### config.mk
export PLATFORM = asap7
export DESIGN_NAME = nsw_bbm_ctrl
export DESIGN_NICKNAME = d
export VERILOG_FILES = /design/src/rtl/nsw_bbm_ctrl.sv
export SDC_FILE = /design/constraint.sdc
export NUM_CORES = 1
export LEC_CHECK = 0
export ABC_AREA = 1
export BUFFER_PORTS_ARGS = -buffer_cell BUFx3_ASAP7_75t_R
export CORE_MARGIN = 1.5
export CORE_UTILIZATION = 50
export CORNER = BC
export CTS_CLUSTER_SIZE = 24
export DETAILED_ROUTE_END_ITERATION = 8
export GPL_TIMING_DRIVEN = 1
export PLACE_DENSITY_LB_ADDON = 0.05
export SYNTH_ARGS = -nofsm -noshare
export SYNTH_HDL_FRONTEND = slang
export SYNTH_SLANG_ARGS = --single-unit
### constraint.sdc
# times in ps, capacitances in fF
create_clock -name CLK -period 220 [get_ports CLK]
set_input_delay 66 -clock CLK [delete_from_list [all_inputs] [get_ports CLK]]
set_output_delay 66 -clock CLK [all_outputs]
set_load 1 [all_outputs]
### src/rtl/nsw_bbm_ctrl.sv
// Break-before-make sequencer driving the SW pins of an N:1 bank of nsw1 pass switches.
// Optional macro NSW_BBM_SETTLE_EN adds a post-make settle interval before DONE.
module nsw_bbm_ctrl #(
    parameter int N      = 4,
    parameter int SELW   = 2,
    parameter int DEAD   = 3,
    parameter int SETTLE = 2
) (
    input  logic            CLK,
    input  logic            RSTN,
    input  logic            REQ_VALID,
    output logic            REQ_READY,
    input  logic [SELW-1:0] REQ_SEL,
    input  logic            REQ_OFF,
    output logic [N-1:0]    SW,
    output logic            BUSY,
    output logic            DONE,
    output logic            ERR
);
    localparam int DEAD_C   = (DEAD < 1) ? 1 : DEAD;
    localparam int SETTLE_C = (SETTLE < 1) ? 1 : SETTLE;
    localparam int CNT_MAX  = (DEAD_C > SETTLE_C) ? DEAD_C : SETTLE_C;
    localparam int CNTW     = $clog2(CNT_MAX + 1);

    localparam logic [1:0]      S_IDLE  = 2'd0;
    localparam logic [1:0]      S_BREAK = 2'd1;
`ifdef NSW_BBM_SETTLE_EN
    localparam logic [1:0]      S_SETTLE  = 2'd2;
    localparam logic [CNTW-1:0] SETTLE_LD = CNTW'(SETTLE_C - 1);
`endif
    localparam logic [CNTW-1:0] DEAD_LD = CNTW'(DEAD_C - 1);
    localparam logic [SELW:0]   N_LIM   = (SELW + 1)'(N);
    localparam logic [N-1:0]    ONE     = N'(1);

    logic [1:0]      state_q, state_d;
    logic [CNTW-1:0] cnt_q, cnt_d;
    logic [N-1:0]    sw_q, sw_d;
    logic [N-1:0]    tgt_q, tgt_d;
    logic            done_q, done_d;
    logic            err_q, err_d;
    logic            sel_bad;
    logic [N-1:0]    req_tgt;

    always_comb begin
        sel_bad = ({1'b0, REQ_SEL} >= N_LIM);
        req_tgt = '0;
        if (!REQ_OFF && !sel_bad) begin
            req_tgt = ONE << REQ_SEL;
        end
    end

    // The make step happens on the edge that leaves BREAK; SW is never written
    // with a non-zero value except from the all-open state.
    always_comb begin
        state_d = state_q;
        cnt_d   = cnt_q;
        sw_d    = sw_q;
        tgt_d   = tgt_q;
        done_d  = 1'b0;
        err_d   = 1'b0;
        case (state_q)
            S_IDLE: begin
                if (REQ_VALID) begin
                    if (!REQ_OFF && sel_bad) begin
                        err_d  = 1'b1;
                        done_d = 1'b1;
                    end else if (req_tgt == sw_q) begin
                        done_d = 1'b1;
                    end else begin
                        state_d = S_BREAK;
                        sw_d    = '0;
                        tgt_d   = req_tgt;
                        cnt_d   = DEAD_LD;
                    end
                end
            end
            S_BREAK: begin
                if (cnt_q == '0) begin
                    sw_d = tgt_q;
`ifdef NSW_BBM_SETTLE_EN
                    state_d = S_SETTLE;
                    cnt_d   = SETTLE_LD;
`else
                    state_d = S_IDLE;
                    done_d  = 1'b1;
`endif
                end else begin
                    cnt_d = cnt_q - CNTW'(1);
                end
            end
`ifdef NSW_BBM_SETTLE_EN
            S_SETTLE: begin
                if (cnt_q == '0) begin
                    state_d = S_IDLE;
                    done_d  = 1'b1;
                end else begin
                    cnt_d = cnt_q - CNTW'(1);
                end
            end
`endif
            default: begin
                state_d = S_IDLE;
                sw_d    = '0;
                cnt_d   = '0;
            end
        endcase
    end

    always_ff @(posedge CLK) begin
        if (!RSTN) begin
            state_q <= S_IDLE;
            cnt_q   <= '0;
            sw_q    <= '0;
            tgt_q   <= '0;
            done_q  <= 1'b0;
            err_q   <= 1'b0;
        end else begin
            state_q <= state_d;
            cnt_q   <= cnt_d;
            sw_q    <= sw_d;
            tgt_q   <= tgt_d;
            done_q  <= done_d;
            err_q   <= err_d;
        end
    end

    assign SW        = sw_q;
    assign BUSY      = (state_q != S_IDLE);
    assign REQ_READY = ~BUSY;
    assign DONE      = done_q;
    assign ERR       = err_q;

endmodule

==> Yosys cells after proc, flatten, opt, wreduce, memory -nomap -nowiden <==
Index checks and enable logic that the tools add are counted.
{ "op_classes": {"add_sub_neg": 1, "n_eq_ne": 6, "shift": 1, "n_mux": 17, "bitwise": 2, "reduce_logical": 6} }
{ "op_table": {"columns": ["op", "n"], "rows": [
  ["$mux 4", 4],
  ["$mux 2", 6],
  ["$reduce_and 3->1", 3],
  ["$ne 2x2->1 const B", 4],
  ["$pmux 2 s2", 2],
  ["$pmux 4 s2", 1],
  ["$eq 4x4->1", 1],
  ["$logic_not 2->1", 2],
  ["$shl 1x2->4 const A", 1],
  ["$mux 1", 3],
  ["$eq 2x1->1 const B", 1],
  ["$not 1->1", 2],
  ["$pmux 1 s2", 1],
  ["$reduce_bool 2->1", 1],
  ["$sub 2x1->2 const B", 1]
]} }
{ "totals": {"regBits": 13, "inputBits": 6, "output_inout_bits": 8, "wordCells": 38} }

==> Logic depth before layout (Yosys ltp) <==
Gate-level depths: netlist (run 1).
{ "depth": {"depth_word": 6, "depth_mapped": 10} }

==> Worst setup path before layout (run 1) <==
OpenSTA, ideal clock, no wires.
{ "synth_path": {"path_type": "input -> register", "start": "input port REQ_SEL[0]", "end": "register cnt_q[0]", "setup_ps": 13.1, "t_arrival_ps": 192.1, "t_required_ps": 206.9, "setup_slack_ps": 14.8, "path_stages": 10, "path_cell_list": "BUFx6f NOR2x2 INVx2 OAI21x1 NAND2x1 NAND2x1 OAI21x1 BUFx6f NAND3x1 AOI21x1"} }
{ "synth_between": {"elab_chain_len": 5} }
{ "synth_rtl": {"columns": ["item", "line_no", "rtl"], "rows": [
  ["from (decl)", "13", "input logic [SELW-1:0] REQ_SEL,"],
  ["$shl 1x2->4", "48", "req_tgt = ONE << REQ_SEL;"],
  ["$mux 4", "47", "if (!REQ_OFF && !sel_bad) begin"],
  ["$eq 4x4->1", "67", "end else if (req_tgt == sw_q) begin"],
  ["$ne 2x2->1 (no source line)", null, null],
  ["$reduce_and 3->1 (no source line)", null, null],
  ["to (signal assigned)", "119", "cnt_q <= cnt_d;"],
  ["to (decl)", "36", "logic [CNTW-1:0] cnt_q, cnt_d;"]
]} }
Every way passes these cells.
A chain may end at the register's enable or synchronous reset.

==> Worst setup path after layout (run 1) <==
{ "layout_path": {"start": "register state_q[0]", "end": "output port BUSY"} }
{ "layout_between": {"elab_chain_len": 1} }
{ "layout_rtl": {"columns": ["item", "line_no", "rtl"], "rows": [
  ["from (decl)", "35", "logic [1:0] state_q, state_d;"],
  ["from (signal assigned)", "118", "state_q <= state_d;"],
  ["$reduce_bool 2->1", "128", "assign BUSY = (state_q != S_IDLE);"],
  ["to (decl)", "16", "output logic BUSY,"]
]} }
Every way passes these cells.

==> impl_summary.log, run 1 <==
[metrics] MaxCap Viol Count: 0
[metrics] Setup CP Type: reg2out
[metrics] maximum buffer depth of the clock tree: 2
[metrics] Worst Tran Pin Value: a little over 70 ps
[metrics] multi-input logic area: 6.24 um^2
[metrics] endpoint required time on the critical path: between 150 and 200 ps
[metrics] post-synthesis register bit count: 12
[metrics] wire per inst: around 1.3 um
[metrics] Core Rows: 17
[metrics] overall die area: 60.1 um^2
[metrics] most used cells in the layout excluding fill and tap cells: BUFx3_ASAP7_75t_R, DFFHQNx1_ASAP7_75t_R, AOI21x1_ASAP7_75t_R
[metrics] number of failing hold endpoints at the final stage: 0
[metrics] hold buffer count at cts: 0
[metrics] Sequential Power Share: 0.477
[metrics] Final Cycle Share: 0.885
[metrics] final layout net count: about 110
[metrics] drt via density: 5.34
[metrics] maximum level of the CTS H-tree: 1
[metrics] setup repair after global routing missed its margin: no
[metrics] total routed wirelength: between 150 and 200 um
[metrics] wire length on M4: 12 um
[metrics] internal power: roughly 0.14 mW
[metrics] HPWL Detailed: roughly 140 um
[metrics] Peak Freq: between 5000 and 6000 MHz
[metrics] worst-skew pair later-pin latency: 31 ps
[metrics] Net Switching: 0.0616 mW
[metrics] pin count of the biggest net entering global routing: 10
[metrics] effective utilization at floorplan: 0.523
[metrics] Post-Route Setup TNS: 0 ps
[metrics] Die Span Y: 7.75 um
[metrics] n_diodes: 0
[metrics] proportion of synthesized chip area in sequential cells: 0.310
[metrics] number of distinct library cells after synthesis: 20
[metrics] via count of the routed design: approximately 700
[metrics] Antenna Violating Nets Remaining: 0
[metrics] DRT iter0 DRCs: 32
[metrics] average size of a mapped cell: approximately 0.13 um^2
[metrics] Die X-Extent: 7.75 um
[metrics] final weighted congestion in routability-driven placement: 0.494
[metrics] clock sinks: 12
[metrics] total I/O pin count: 14
[metrics] number of synthesis warnings: 1
[metrics] kind of start point of the critical path: flop
[metrics] number of failing setup endpoints in the final timing report: 0
[metrics] placeable core region: ~22 um^2
[metrics] total area of sequential cells: 3.50 um^2
[metrics] worst endpoint data arrival time: 129 ps
[metrics] total global-route track usage: 0.0412
[metrics] minimum clock period: 195 ps
[metrics] outcome: finished clean
[metrics] commonest non-fill, non-tap cell in the layout: BUFx3_ASAP7_75t_R
[metrics] Post-CTS Repair Setup Buffers: 0
[metrics] TritonCTS Buffers: 3
[metrics] path class of the lowest-slack min-delay path: reg2reg
[metrics] detailed-router iteration count before antenna repair: 2
[metrics] maximum fanout along the worst path: 9
[metrics] clock transition time at the flip-flop clock pins of the worst setup and hold paths: around 18 ps
[metrics] combinational share of power: 0.229
[metrics] total nets after synthesis: 94
[metrics] global-route wire length before repair: around 310 um
[metrics] number of gates resized after cts: 0
[metrics] number of max-slew violations in the final report: 0
[metrics] DRC Markers: 0
[metrics] number of instances in the synthesized netlist: 88
[metrics] count of filler cells inserted in the layout: about 140
[metrics] input/output buffers: 12
[metrics] total non-filler cell area in the finished layout: 13.2 um^2
[metrics] GRT overflow: 0
[metrics] Clock Power Share: 0.294
[metrics] TritonCTS clock tree: built
[metrics] M2 wire length: 79 um
[metrics] Power Dens Cells: 15000 nW/um^2
[metrics] clock skew after layout: between 2 and 2.5 ps
[metrics] area growth from synthesis to layout: 16.8%
[metrics] share of layout cells above drive strength 1: 0.290
[metrics] vias in the first global route: between 700 and 800
[metrics] worst slew slack as a fraction of its limit: 0.778
[metrics] switching share of total power: 0.311
[metrics] Post-Syn Area: 11.3 um^2
[metrics] P_leak: ~7.8 nW
[metrics] master cell of the clock root buffer: BUFx2_ASAP7_75t_R
[metrics] worst voltage drop across the vdd grid: 6940 uV
[metrics] endpoint class of the critical path: output pin
[metrics] DP Area: 12.8 um^2
[metrics] M3 routed wirelength: about 80 um
## Yosys cell counts, drive strengths merged
cell type  number  area [um^2]
INV            16        0.846
AOI21          12         1.40
DFFHQN         12         3.50
NAND3           9         1.57
OAI21           8        0.933
NAND2           7        0.612
BUF             6        0.656
NOR2            5        0.496
OR4             5        0.510
AND2            2        0.175
OR3             2        0.175
AO21            1       0.0875
OA21            1        0.102
TIELO           1       0.0437
XOR2            1        0.175
## worst paths after layout
check | endpoint | slack, ps | from | cells after the start
setup reg to reg | SW[0] | 59 | SW[1] | 8
setup / recovery | BUSY | 25 | state_q[0] | 2
hold / removal | tgt_q[2] | 36 | tgt_q[2] | 1
hold reg to reg | tgt_q[2] | 36 | tgt_q[2] | 1
## power groups by stage
| stage | logic [mW] | registers, mW | clock network (mW) |
|---|---|---|---|
| 2_1_floorplan | 0.0388 | 0.0970 | 0 |
| 3_3_place_gp | 0.0453 | 0.0975 | 0 |
| 3_5_place_dp | 0.0456 | 0.0976 | 0 |
| 4_1_cts | 0.0457 | 0.0945 | 0.0592 |
| 5_1_grt | 0.0478 | 0.0949 | 0.0611 |
| 6_report | 0.0453 | 0.0945 | 0.0582 |
## state kept, by name, summed over array words and instances (netlist names)
name / count
SW: 4
tgt_q: 4
state_q: 1
cnt_q: 2
DONE: 1
## per-stage QoR
step	hold slack, ps	setup slack [ps]	power, mW	instances	util
after floorplan	34.9	14.8	0.136	88	-
after global placement	35.8	11.7	0.143	130	0.596
after detailed placement	36.2	10.5	0.143	130	0.596
after CTS	36.3	24.2	0.199	134	0.611
after global routing	37.8	18.3	0.204	134	0.611
final	36.1	25.3	0.198	134	0.611
## layer usage
layer	share of wire	global-route usage	vias to the layer above
M7	0	0	-
M6	0	0	0
M5	0.017	0.00925	0
M4	0.068	0.0224	8
M3	0.45	0.0727	26
M2	0.45	0.0976	377
M1	-	-	304
## cell families (layout without fill, tap and decap cells)
group                  after synthesis  in the layout  synth area share
buffers and inverters               22             34             0.133
AND/OR/NAND/NOR                     30             30             0.314
flip-flops                          12             12             0.310
AO/OA/AOI/OAI                       22             22             0.224
other                                1              1           0.00388
XOR/XNOR                             1              1            0.0155
## critical path, stage by stage (launching register included)
cell and delay (ps):
DFFHQNx1_ASAP7_75t_R 57, INVx1_ASAP7_75t_R 23, BUFx3_ASAP7_75t_R 17
## area by class of cell
cell class / instances / share of cell area
Tap cell: 34 / 0.0752
Clock buffer: 4 / 0.0254
Multi-Input combinational cell: 53 / 0.473
Inverter: 16 / 0.0642
Timing Repair Buffer: 14 / 0.0929
Tie cell: 1 / 0.00332
Sequential cell: 12 / 0.265
(Power assumes the default switching activity.)
==> inputs of run 2 (changes only) <==
Settings changed: CORE_UTILIZATION 50 to 45.
==> impl_summary.log, run 2 (synthesis gave the netlist of run 1 again) <==
[metrics] wire per inst: 1.32 um (was 1.31 um)
[metrics] Peak Freq: 5180 MHz (was 5140 MHz)
[metrics] Clock Power Share: 0.296 (was 0.294)
[metrics] M3 routed wirelength: 80 um (unchanged)
[metrics] TritonCTS Buffers: 3 (unchanged)
[metrics] outcome: finished clean (unchanged)
[metrics] clock transition time at the flip-flop clock pins of the worst setup and hold paths: 18 ps (about the same)
[metrics] switching share of total power: 0.313 (was 0.311)
[metrics] worst-skew pair later-pin latency: 31 ps (about the same)
[metrics] maximum level of the CTS H-tree: 1 (unchanged)
[metrics] Antenna Violating Nets Remaining: 0 (unchanged)
[metrics] vias in the first global route: 716 (was 727)
[metrics] Sequential Power Share: 0.474 (was 0.477)
[metrics] GRT overflow: 0 (unchanged)
[metrics] Final Cycle Share: 0.877 (was 0.885)
[metrics] overall die area: 64.1 um^2 (was 60.1 um^2)
[metrics] HPWL Detailed: 148 um (was 143 um)
[metrics] final weighted congestion in routability-driven placement: 0.514 (was 0.494)
[metrics] kind of start point of the critical path: flop (unchanged)
[metrics] endpoint class of the critical path: output pin (unchanged)
[metrics] pin count of the biggest net entering global routing: 11 (was 10)
[metrics] combinational share of power: 0.231 (was 0.229)
[metrics] number of failing setup endpoints in the final timing report: 0 (unchanged)
[metrics] master cell of the clock root buffer: BUFx2_ASAP7_75t_R (unchanged)
[metrics] most used cells in the layout excluding fill and tap cells: BUFx3_ASAP7_75t_R, DFFHQNx1_ASAP7_75t_R, AOI21x1_ASAP7_75t_R (unchanged)
[metrics] worst slew slack as a fraction of its limit: 0.775 (was 0.778)
[metrics] clock skew after layout: 2.38 ps (was 2.12 ps)
[metrics] maximum fanout along the worst path: 9 (unchanged)
[metrics] DRT iter0 DRCs: 2 (was 32)
[metrics] minimum clock period: 193 ps (was 195 ps)
[metrics] drt via density: 5.06 (was 5.34)
[metrics] M4 track demand over resource: 0.0211 (was 0.0224)
[metrics] n_diodes: 0 (unchanged)
[metrics] R2R setup slack: 61 ps (was 59 ps)
[metrics] DRC Markers: 0 (unchanged)
[metrics] effective utilization at floorplan: 0.467 (was 0.523)
[metrics] share of layout cells above drive strength 1: 0.290 (unchanged)
[metrics] MaxCap Viol Count: 0 (unchanged)
[metrics] TritonCTS clock tree: built (unchanged)
[metrics] number of max-slew violations in the final report: 0 (unchanged)
[metrics] total global-route track usage: 0.0379 (was 0.0412)
[metrics] commonest non-fill, non-tap cell in the layout: BUFx3_ASAP7_75t_R (unchanged)
[metrics] startpoint of the worst register-to-register path: SW[1] (unchanged)
[metrics] Power Dens Cells: 15000 nW/um^2 (about the same)
[metrics] launch point of the worst hold path: tgt_q[2] (unchanged)
[metrics] Overall Power: 0.200 mW (was 0.198 mW)
[metrics] Reg-to-Reg End: SW[3] (was SW[0])
[metrics] wire length on M4: 15 um (was 12 um)
[metrics] number of failing hold endpoints at the final stage: 0 (unchanged)
[metrics] area growth from synthesis to layout: 17.8% (was 16.8%)
[metrics] Die Span Y: 8.01 um (was 7.75 um)
[metrics] Worst Tran Pin Value: 71.9 ps (was 71.1 ps)
[metrics] grt peak-use layer: M2 (unchanged)
[metrics] via count of the routed design: 688 (was 715)
[metrics] Setup CP Type: reg2out (unchanged)
[metrics] global-route track usage on M3: 0.0656 (was 0.0727)
[metrics] worst-case hold path end point: tgt_q[2] (unchanged)
[metrics] total routed wirelength: 180 um (was 176 um)
[metrics] endpoint required time on the critical path: 154 ps (about the same)
[metrics] worst reg-to-reg path cell count: 8 (unchanged)
[metrics] internal power: 0.137 mW (was 0.136 mW)
[metrics] M2 wire length: 75 um (was 79 um)
[metrics] Net Switching: 0.0624 mW (was 0.0616 mW)
[metrics] hold buffer count at cts: 0 (unchanged)
[metrics] worst voltage drop across the vdd grid: 4860 uV (was 6940 uV)
[metrics] worst endpoint data arrival time: 127 ps (was 129 ps)
[metrics] total I/O pin count: 14 (unchanged)
[metrics] Post-CTS Repair Setup Buffers: 0 (unchanged)
[metrics] clock sinks: 12 (unchanged)
[metrics] detailed-router iteration count before antenna repair: 3 (was 2)
[metrics] Core Rows: 18 (was 17)
[metrics] number of gates resized after cts: 0 (unchanged)
[metrics] maximum buffer depth of the clock tree: 2 (unchanged)
[metrics] count of filler cells inserted in the layout: 138 (was 136)
[metrics] placeable core region: 24.1 um^2 (was 21.6 um^2)
[metrics] global-route wire length before repair: 316 um (was 313 um)
[metrics] Die X-Extent: 8.01 um (was 7.75 um)
[metrics] P_leak: 7.86 nW (was 7.75 nW)
[metrics] Hold Path Depth: 1 (unchanged)
[metrics] path class of the lowest-slack min-delay path: reg2reg (unchanged)
[metrics] Post-Route Setup TNS: 0 ps (unchanged)
[metrics] final layout net count: 107 (unchanged)
[metrics] input/output buffers: 12 (unchanged)
[metrics] M2 GRT Util: 0.0803 (was 0.0976)
[metrics] setup repair after global routing missed its margin: no (unchanged)
-- run 2: cell count changes in the layout (fill, tap and decap cells not counted) --
| cell | before | now |
|---|---|---|
| BUFx6f_ASAP7_75t_R | 0 | 1 |
| BUFx3_ASAP7_75t_R | 14 | 13 |
-- run 2: critical path: stages, from the launching register on --
cell and delay (ps):
DFFHQNx1_ASAP7_75t_R 56, INVx1_ASAP7_75t_R 22, BUFx3_ASAP7_75t_R 17
-- run 2: cell type report --
cell class | instances | area (um^2) | area share
Multi-Input combinational cell | 53 | 6.24 | 0.469
Sequential cell | 12 | 3.50 | 0.263
Timing Repair Buffer | 14 | 1.28 | 0.0965
Tap cell | 36 | 1.05 | 0.0789
Inverter | 16 | 0.846 | 0.0636
Clock buffer | 4 | 0.335 | 0.0252
Tie cell | 1 | 0.0437 | 0.00329
-- run 2: power by group through the flow --
stage / clock network, mW / logic [mW] / registers, mW
2_1_floorplan: 0 / 0.0388 / 0.0970
3_3_place_gp: 0 / 0.0463 / 0.0975
3_5_place_dp: 0 / 0.0463 / 0.0975
4_1_cts: 0.0594 / 0.0465 / 0.0945
5_1_grt: 0.0623 / 0.0483 / 0.0948
6_report: 0.0590 / 0.0460 / 0.0945
-- run 2: per-stage QoR --
| stage | cells | instance area, um^2 | setup slack (ps) | utilization | hold slack, ps |
|---|---|---|---|---|---|
| after floorplan | 88 | 11.3 | 14.8 | - | 34.9 |
| after detailed placement | 132 | 13.0 | 14.2 | 0.537 | 36.2 |
| final | 136 | 13.3 | 27.1 | 0.551 | 36.5 |
| after global routing | 136 | 13.3 | 20.6 | 0.551 | 37.4 |
| after CTS | 136 | 13.3 | 26.1 | 0.551 | 36.7 |
| after global placement | 132 | 13.0 | 15.2 | 0.537 | 36.2 |
-- run 2: how the worst max path moves through the flow --
stage | from | end | slack [ps] | cells past startpoint
floorplan | REQ_SEL[0] | cnt_q[0] | 15 | 10
global placement | REQ_OFF | tgt_q[3] | 15 | 10
detailed placement | REQ_SEL[0] | tgt_q[3] | 14 | 10
CTS | state_q[0] | BUSY | 26 | 2
global route | state_q[0] | BUSY | 21 | 2
finish | state_q[0] | BUSY | 27 | 2
-- run 2: per-layer routing --
metal	vias to the layer above	part of all wire
M7	-	0
M2	349	0.42
M6	0	0
M5	0	0.044
M4	11	0.083
M3	24	0.44
M1	304	-
==> inputs of run 3 (changes only) <==
--- a/config.mk
+++ b/config.mk
@@ -12,6 +12,5 @@
 export CORNER = BC
-export CTS_CLUSTER_SIZE = 24
 export DETAILED_ROUTE_END_ITERATION = 8
 export GPL_TIMING_DRIVEN = 1
-export PLACE_DENSITY_LB_ADDON = 0.05
+export PLACE_DENSITY = 0.67
 export SYNTH_ARGS = -nofsm -noshare
--- a/constraint.sdc
+++ b/constraint.sdc
@@ -4,2 +4,2 @@
 set_output_delay 66 -clock CLK [all_outputs]
-set_load 1 [all_outputs]
+set_load 5 [all_outputs]
==> impl_summary.log, run 3 (synthesis gave the netlist of run 1 again) <==
[metrics] total I/O pin count: 14 (unchanged)
[metrics] hold buffer count at cts: 0 (unchanged)
[metrics] endpoint class of the critical path: output pin (unchanged)
[metrics] Setup CP Type: reg2out (unchanged)
[metrics] clock skew after layout: 1.60 ps (was 2.38 ps)
[metrics] detailed-router iteration count before antenna repair: 2 (was 3)
[metrics] endpoint required time on the critical path: 154 ps (about the same)
[metrics] Util after Layout: 0.546 (was 0.551)
[metrics] placeable core region: 24.1 um^2 (unchanged)
[metrics] commonest non-fill, non-tap cell in the layout: BUFx3_ASAP7_75t_R (unchanged)
[metrics] via count of the routed design: 701 (was 688)
[metrics] number of max-slew violations in the final report: 0 (unchanged)
[metrics] P_leak: 7.77 nW (was 7.86 nW)
[metrics] maximum fanout along the worst path: 9 (unchanged)
[metrics] outcome: finished clean (unchanged)
[metrics] worst voltage drop across the vdd grid: 4040 uV (was 4860 uV)
[metrics] setup repair after global routing missed its margin: no (unchanged)
[metrics] worst endpoint data arrival time: 132 ps (was 127 ps)
[metrics] clock sinks: 12 (unchanged)
[metrics] total routed wirelength: 175 um (was 180 um)
[metrics] DRC Markers: 0 (unchanged)
[metrics] Hold Path Depth: 1 (unchanged)
[metrics] most used cells in the layout excluding fill and tap cells: BUFx3_ASAP7_75t_R, DFFHQNx1_ASAP7_75t_R, AOI21x1_ASAP7_75t_R (unchanged)
[metrics] TritonCTS clock tree: built (unchanged)
[metrics] master cell of the clock root buffer: BUFx2_ASAP7_75t_R (unchanged)
[metrics] vias in the first global route: 747 (was 716)
[metrics] Die X-Extent: 8.01 um (unchanged)
[metrics] Worst Tran Pin Value: 72.1 ps (was 71.9 ps)
[metrics] area growth from synthesis to layout: 16.8% (was 17.8%)
[metrics] worst-skew pair later-pin latency: 30 ps (was 31 ps)
[metrics] HPWL Detailed: 148 um (unchanged)
[metrics] GRT overflow: 0 (unchanged)
[metrics] pre-CTS setup slack: 12.5 ps (was 14.2 ps)
[metrics] effective utilization at floorplan: 0.467 (unchanged)
[metrics] launch point of the worst hold path: tgt_q[1] (was tgt_q[2])
[metrics] worst slew slack as a fraction of its limit: 0.775 (about the same)
[metrics] final worst-path setup slack: 22.4 ps (was 27.1 ps)
[metrics] Reg-to-Reg End: cnt_q[0] (was SW[3])
[metrics] minimum clock period: 198 ps (was 193 ps)
[metrics] maximum level of the CTS H-tree: 1 (unchanged)
[metrics] Post-CTS Repair Setup Buffers: 0 (unchanged)
[metrics] final weighted congestion in routability-driven placement: 0.472 (was 0.514)
[metrics] Post-Route Setup TNS: 0 ps (unchanged)
[metrics] Power Dens Cells: 14300 nW/um^2 (was 15000 nW/um^2)
[metrics] Final Cycle Share: 0.898 (was 0.877)
[metrics] Overall Power: 0.189 mW (was 0.200 mW)
[metrics] DP Area: 13.0 um^2 (unchanged)
[metrics] number of gates resized after cts: 0 (unchanged)
[metrics] path class of the lowest-slack min-delay path: reg2reg (unchanged)
[metrics] number of failing hold endpoints at the final stage: 0 (unchanged)
[metrics] Core Rows: 18 (unchanged)
[metrics] maximum buffer depth of the clock tree: 2 (unchanged)
[metrics] DRT iter0 DRCs: 8 (was 2)
[metrics] global-route wire length before repair: 331 um (was 316 um)
[metrics] clock transition time at the flip-flop clock pins of the worst setup and hold paths: 16 ps (was 18 ps)
[metrics] Die Span Y: 8.01 um (unchanged)
[metrics] wire per inst: 1.30 um (was 1.32 um)
[metrics] worst reg-to-reg path cell count: 8 (unchanged)
[metrics] MaxCap Viol Count: 0 (unchanged)
[metrics] kind of start point of the critical path: flop (unchanged)
[metrics] startpoint of the worst register-to-register path: SW[2] (was SW[1])
[metrics] R2R setup slack: 61 ps (about the same)
[metrics] share of layout cells above drive strength 1: 0.283 (was 0.290)
[metrics] pin count of the biggest net entering global routing: 10 (was 11)
[metrics] TritonCTS Buffers: 3 (unchanged)
[metrics] final layout net count: 107 (unchanged)
[metrics] Peak Freq: 5060 MHz (was 5180 MHz)
[metrics] worst-case hold path end point: tgt_q[1] (was tgt_q[2])
[metrics] total non-filler cell area in the finished layout: 13.2 um^2 (was 13.3 um^2)
[metrics] n_diodes: 0 (unchanged)
[metrics] number of failing setup endpoints in the final timing report: 0 (unchanged)
[metrics] input/output buffers: 12 (unchanged)
[metrics] Antenna Violating Nets Remaining: 0 (unchanged)
[metrics] total global-route track usage: 0.0385 (was 0.0379)
[metrics] drt via density: 5.19 (was 5.06)
[metrics] overall die area: 64.1 um^2 (unchanged)
## run 3: cell count changes in the layout (fill, tap and decap cells not counted)
| cell | change |
|---|---|
| BUFx4f_ASAP7_75t_R | -1 |
## run 3: worst max-delay path by stage
stage               slack [ps]  cells after the start       end       start
floorplan                   15                     10     SW[1]  REQ_SEL[0]
global placement            12                     10  tgt_q[3]     REQ_OFF
detailed placement          13                     10  tgt_q[3]     REQ_OFF
CTS                         23                      2      BUSY  state_q[0]
global route                16                      2      BUSY  state_q[0]
finish                      22                      2      BUSY  state_q[0]
## run 3: where the power goes
| part | internal (mW) | switching (mW) | leakage (nW) |
|---|---|---|---|
| Combinational | 0.0180 | 0.0316 | 5.68 |
| Sequential | 0.0902 | 0.00451 | 1.96 |
| Clock | 0.0185 | 0.0262 | 0.130 |
| Total | 0.127 | 0.0623 | 7.77 |
## run 3: layout make-up
type	count	area (um^2)
multi-input cells	53	6.24
fillers	140	11.0
inverters	16	0.846
repair buffers	14	1.28
flip-flops and latches	12	3.50
tie cells	1	0.0437
well taps	36	1.05
clock buffers	3	0.219
## run 3: layer usage
layer | vias up | share of wire | routed length, um | track usage
M1 | 302 | - | - | -
M2 | 360 | 0.41 | 72 | 0.0811
M3 | 26 | 0.48 | 84 | 0.0722
M4 | 13 | 0.057 | 10 | 0.0205
M5 | 0 | 0.051 | 9 | 0.0145
M6 | 0 | 0 | 0 | 0
M7 | - | 0 | 0 | 0
## run 3: through the flow
stage / std cells / hold slack [ps]
6_report: 135 / 36.5
3_5_place_dp: 132 / 36.3
3_3_place_gp: 132 / 36.3
4_1_cts: 135 / 36.5
2_1_floorplan: 88 / 34.9
5_1_grt: 135 / 37.0
## run 3: worst max-delay path, stage by stage (launching register included)
cell and delay [ps]:
DFFHQNx1_ASAP7_75t_R 56, INVx1_ASAP7_75t_R 24, BUFx3_ASAP7_75t_R 21
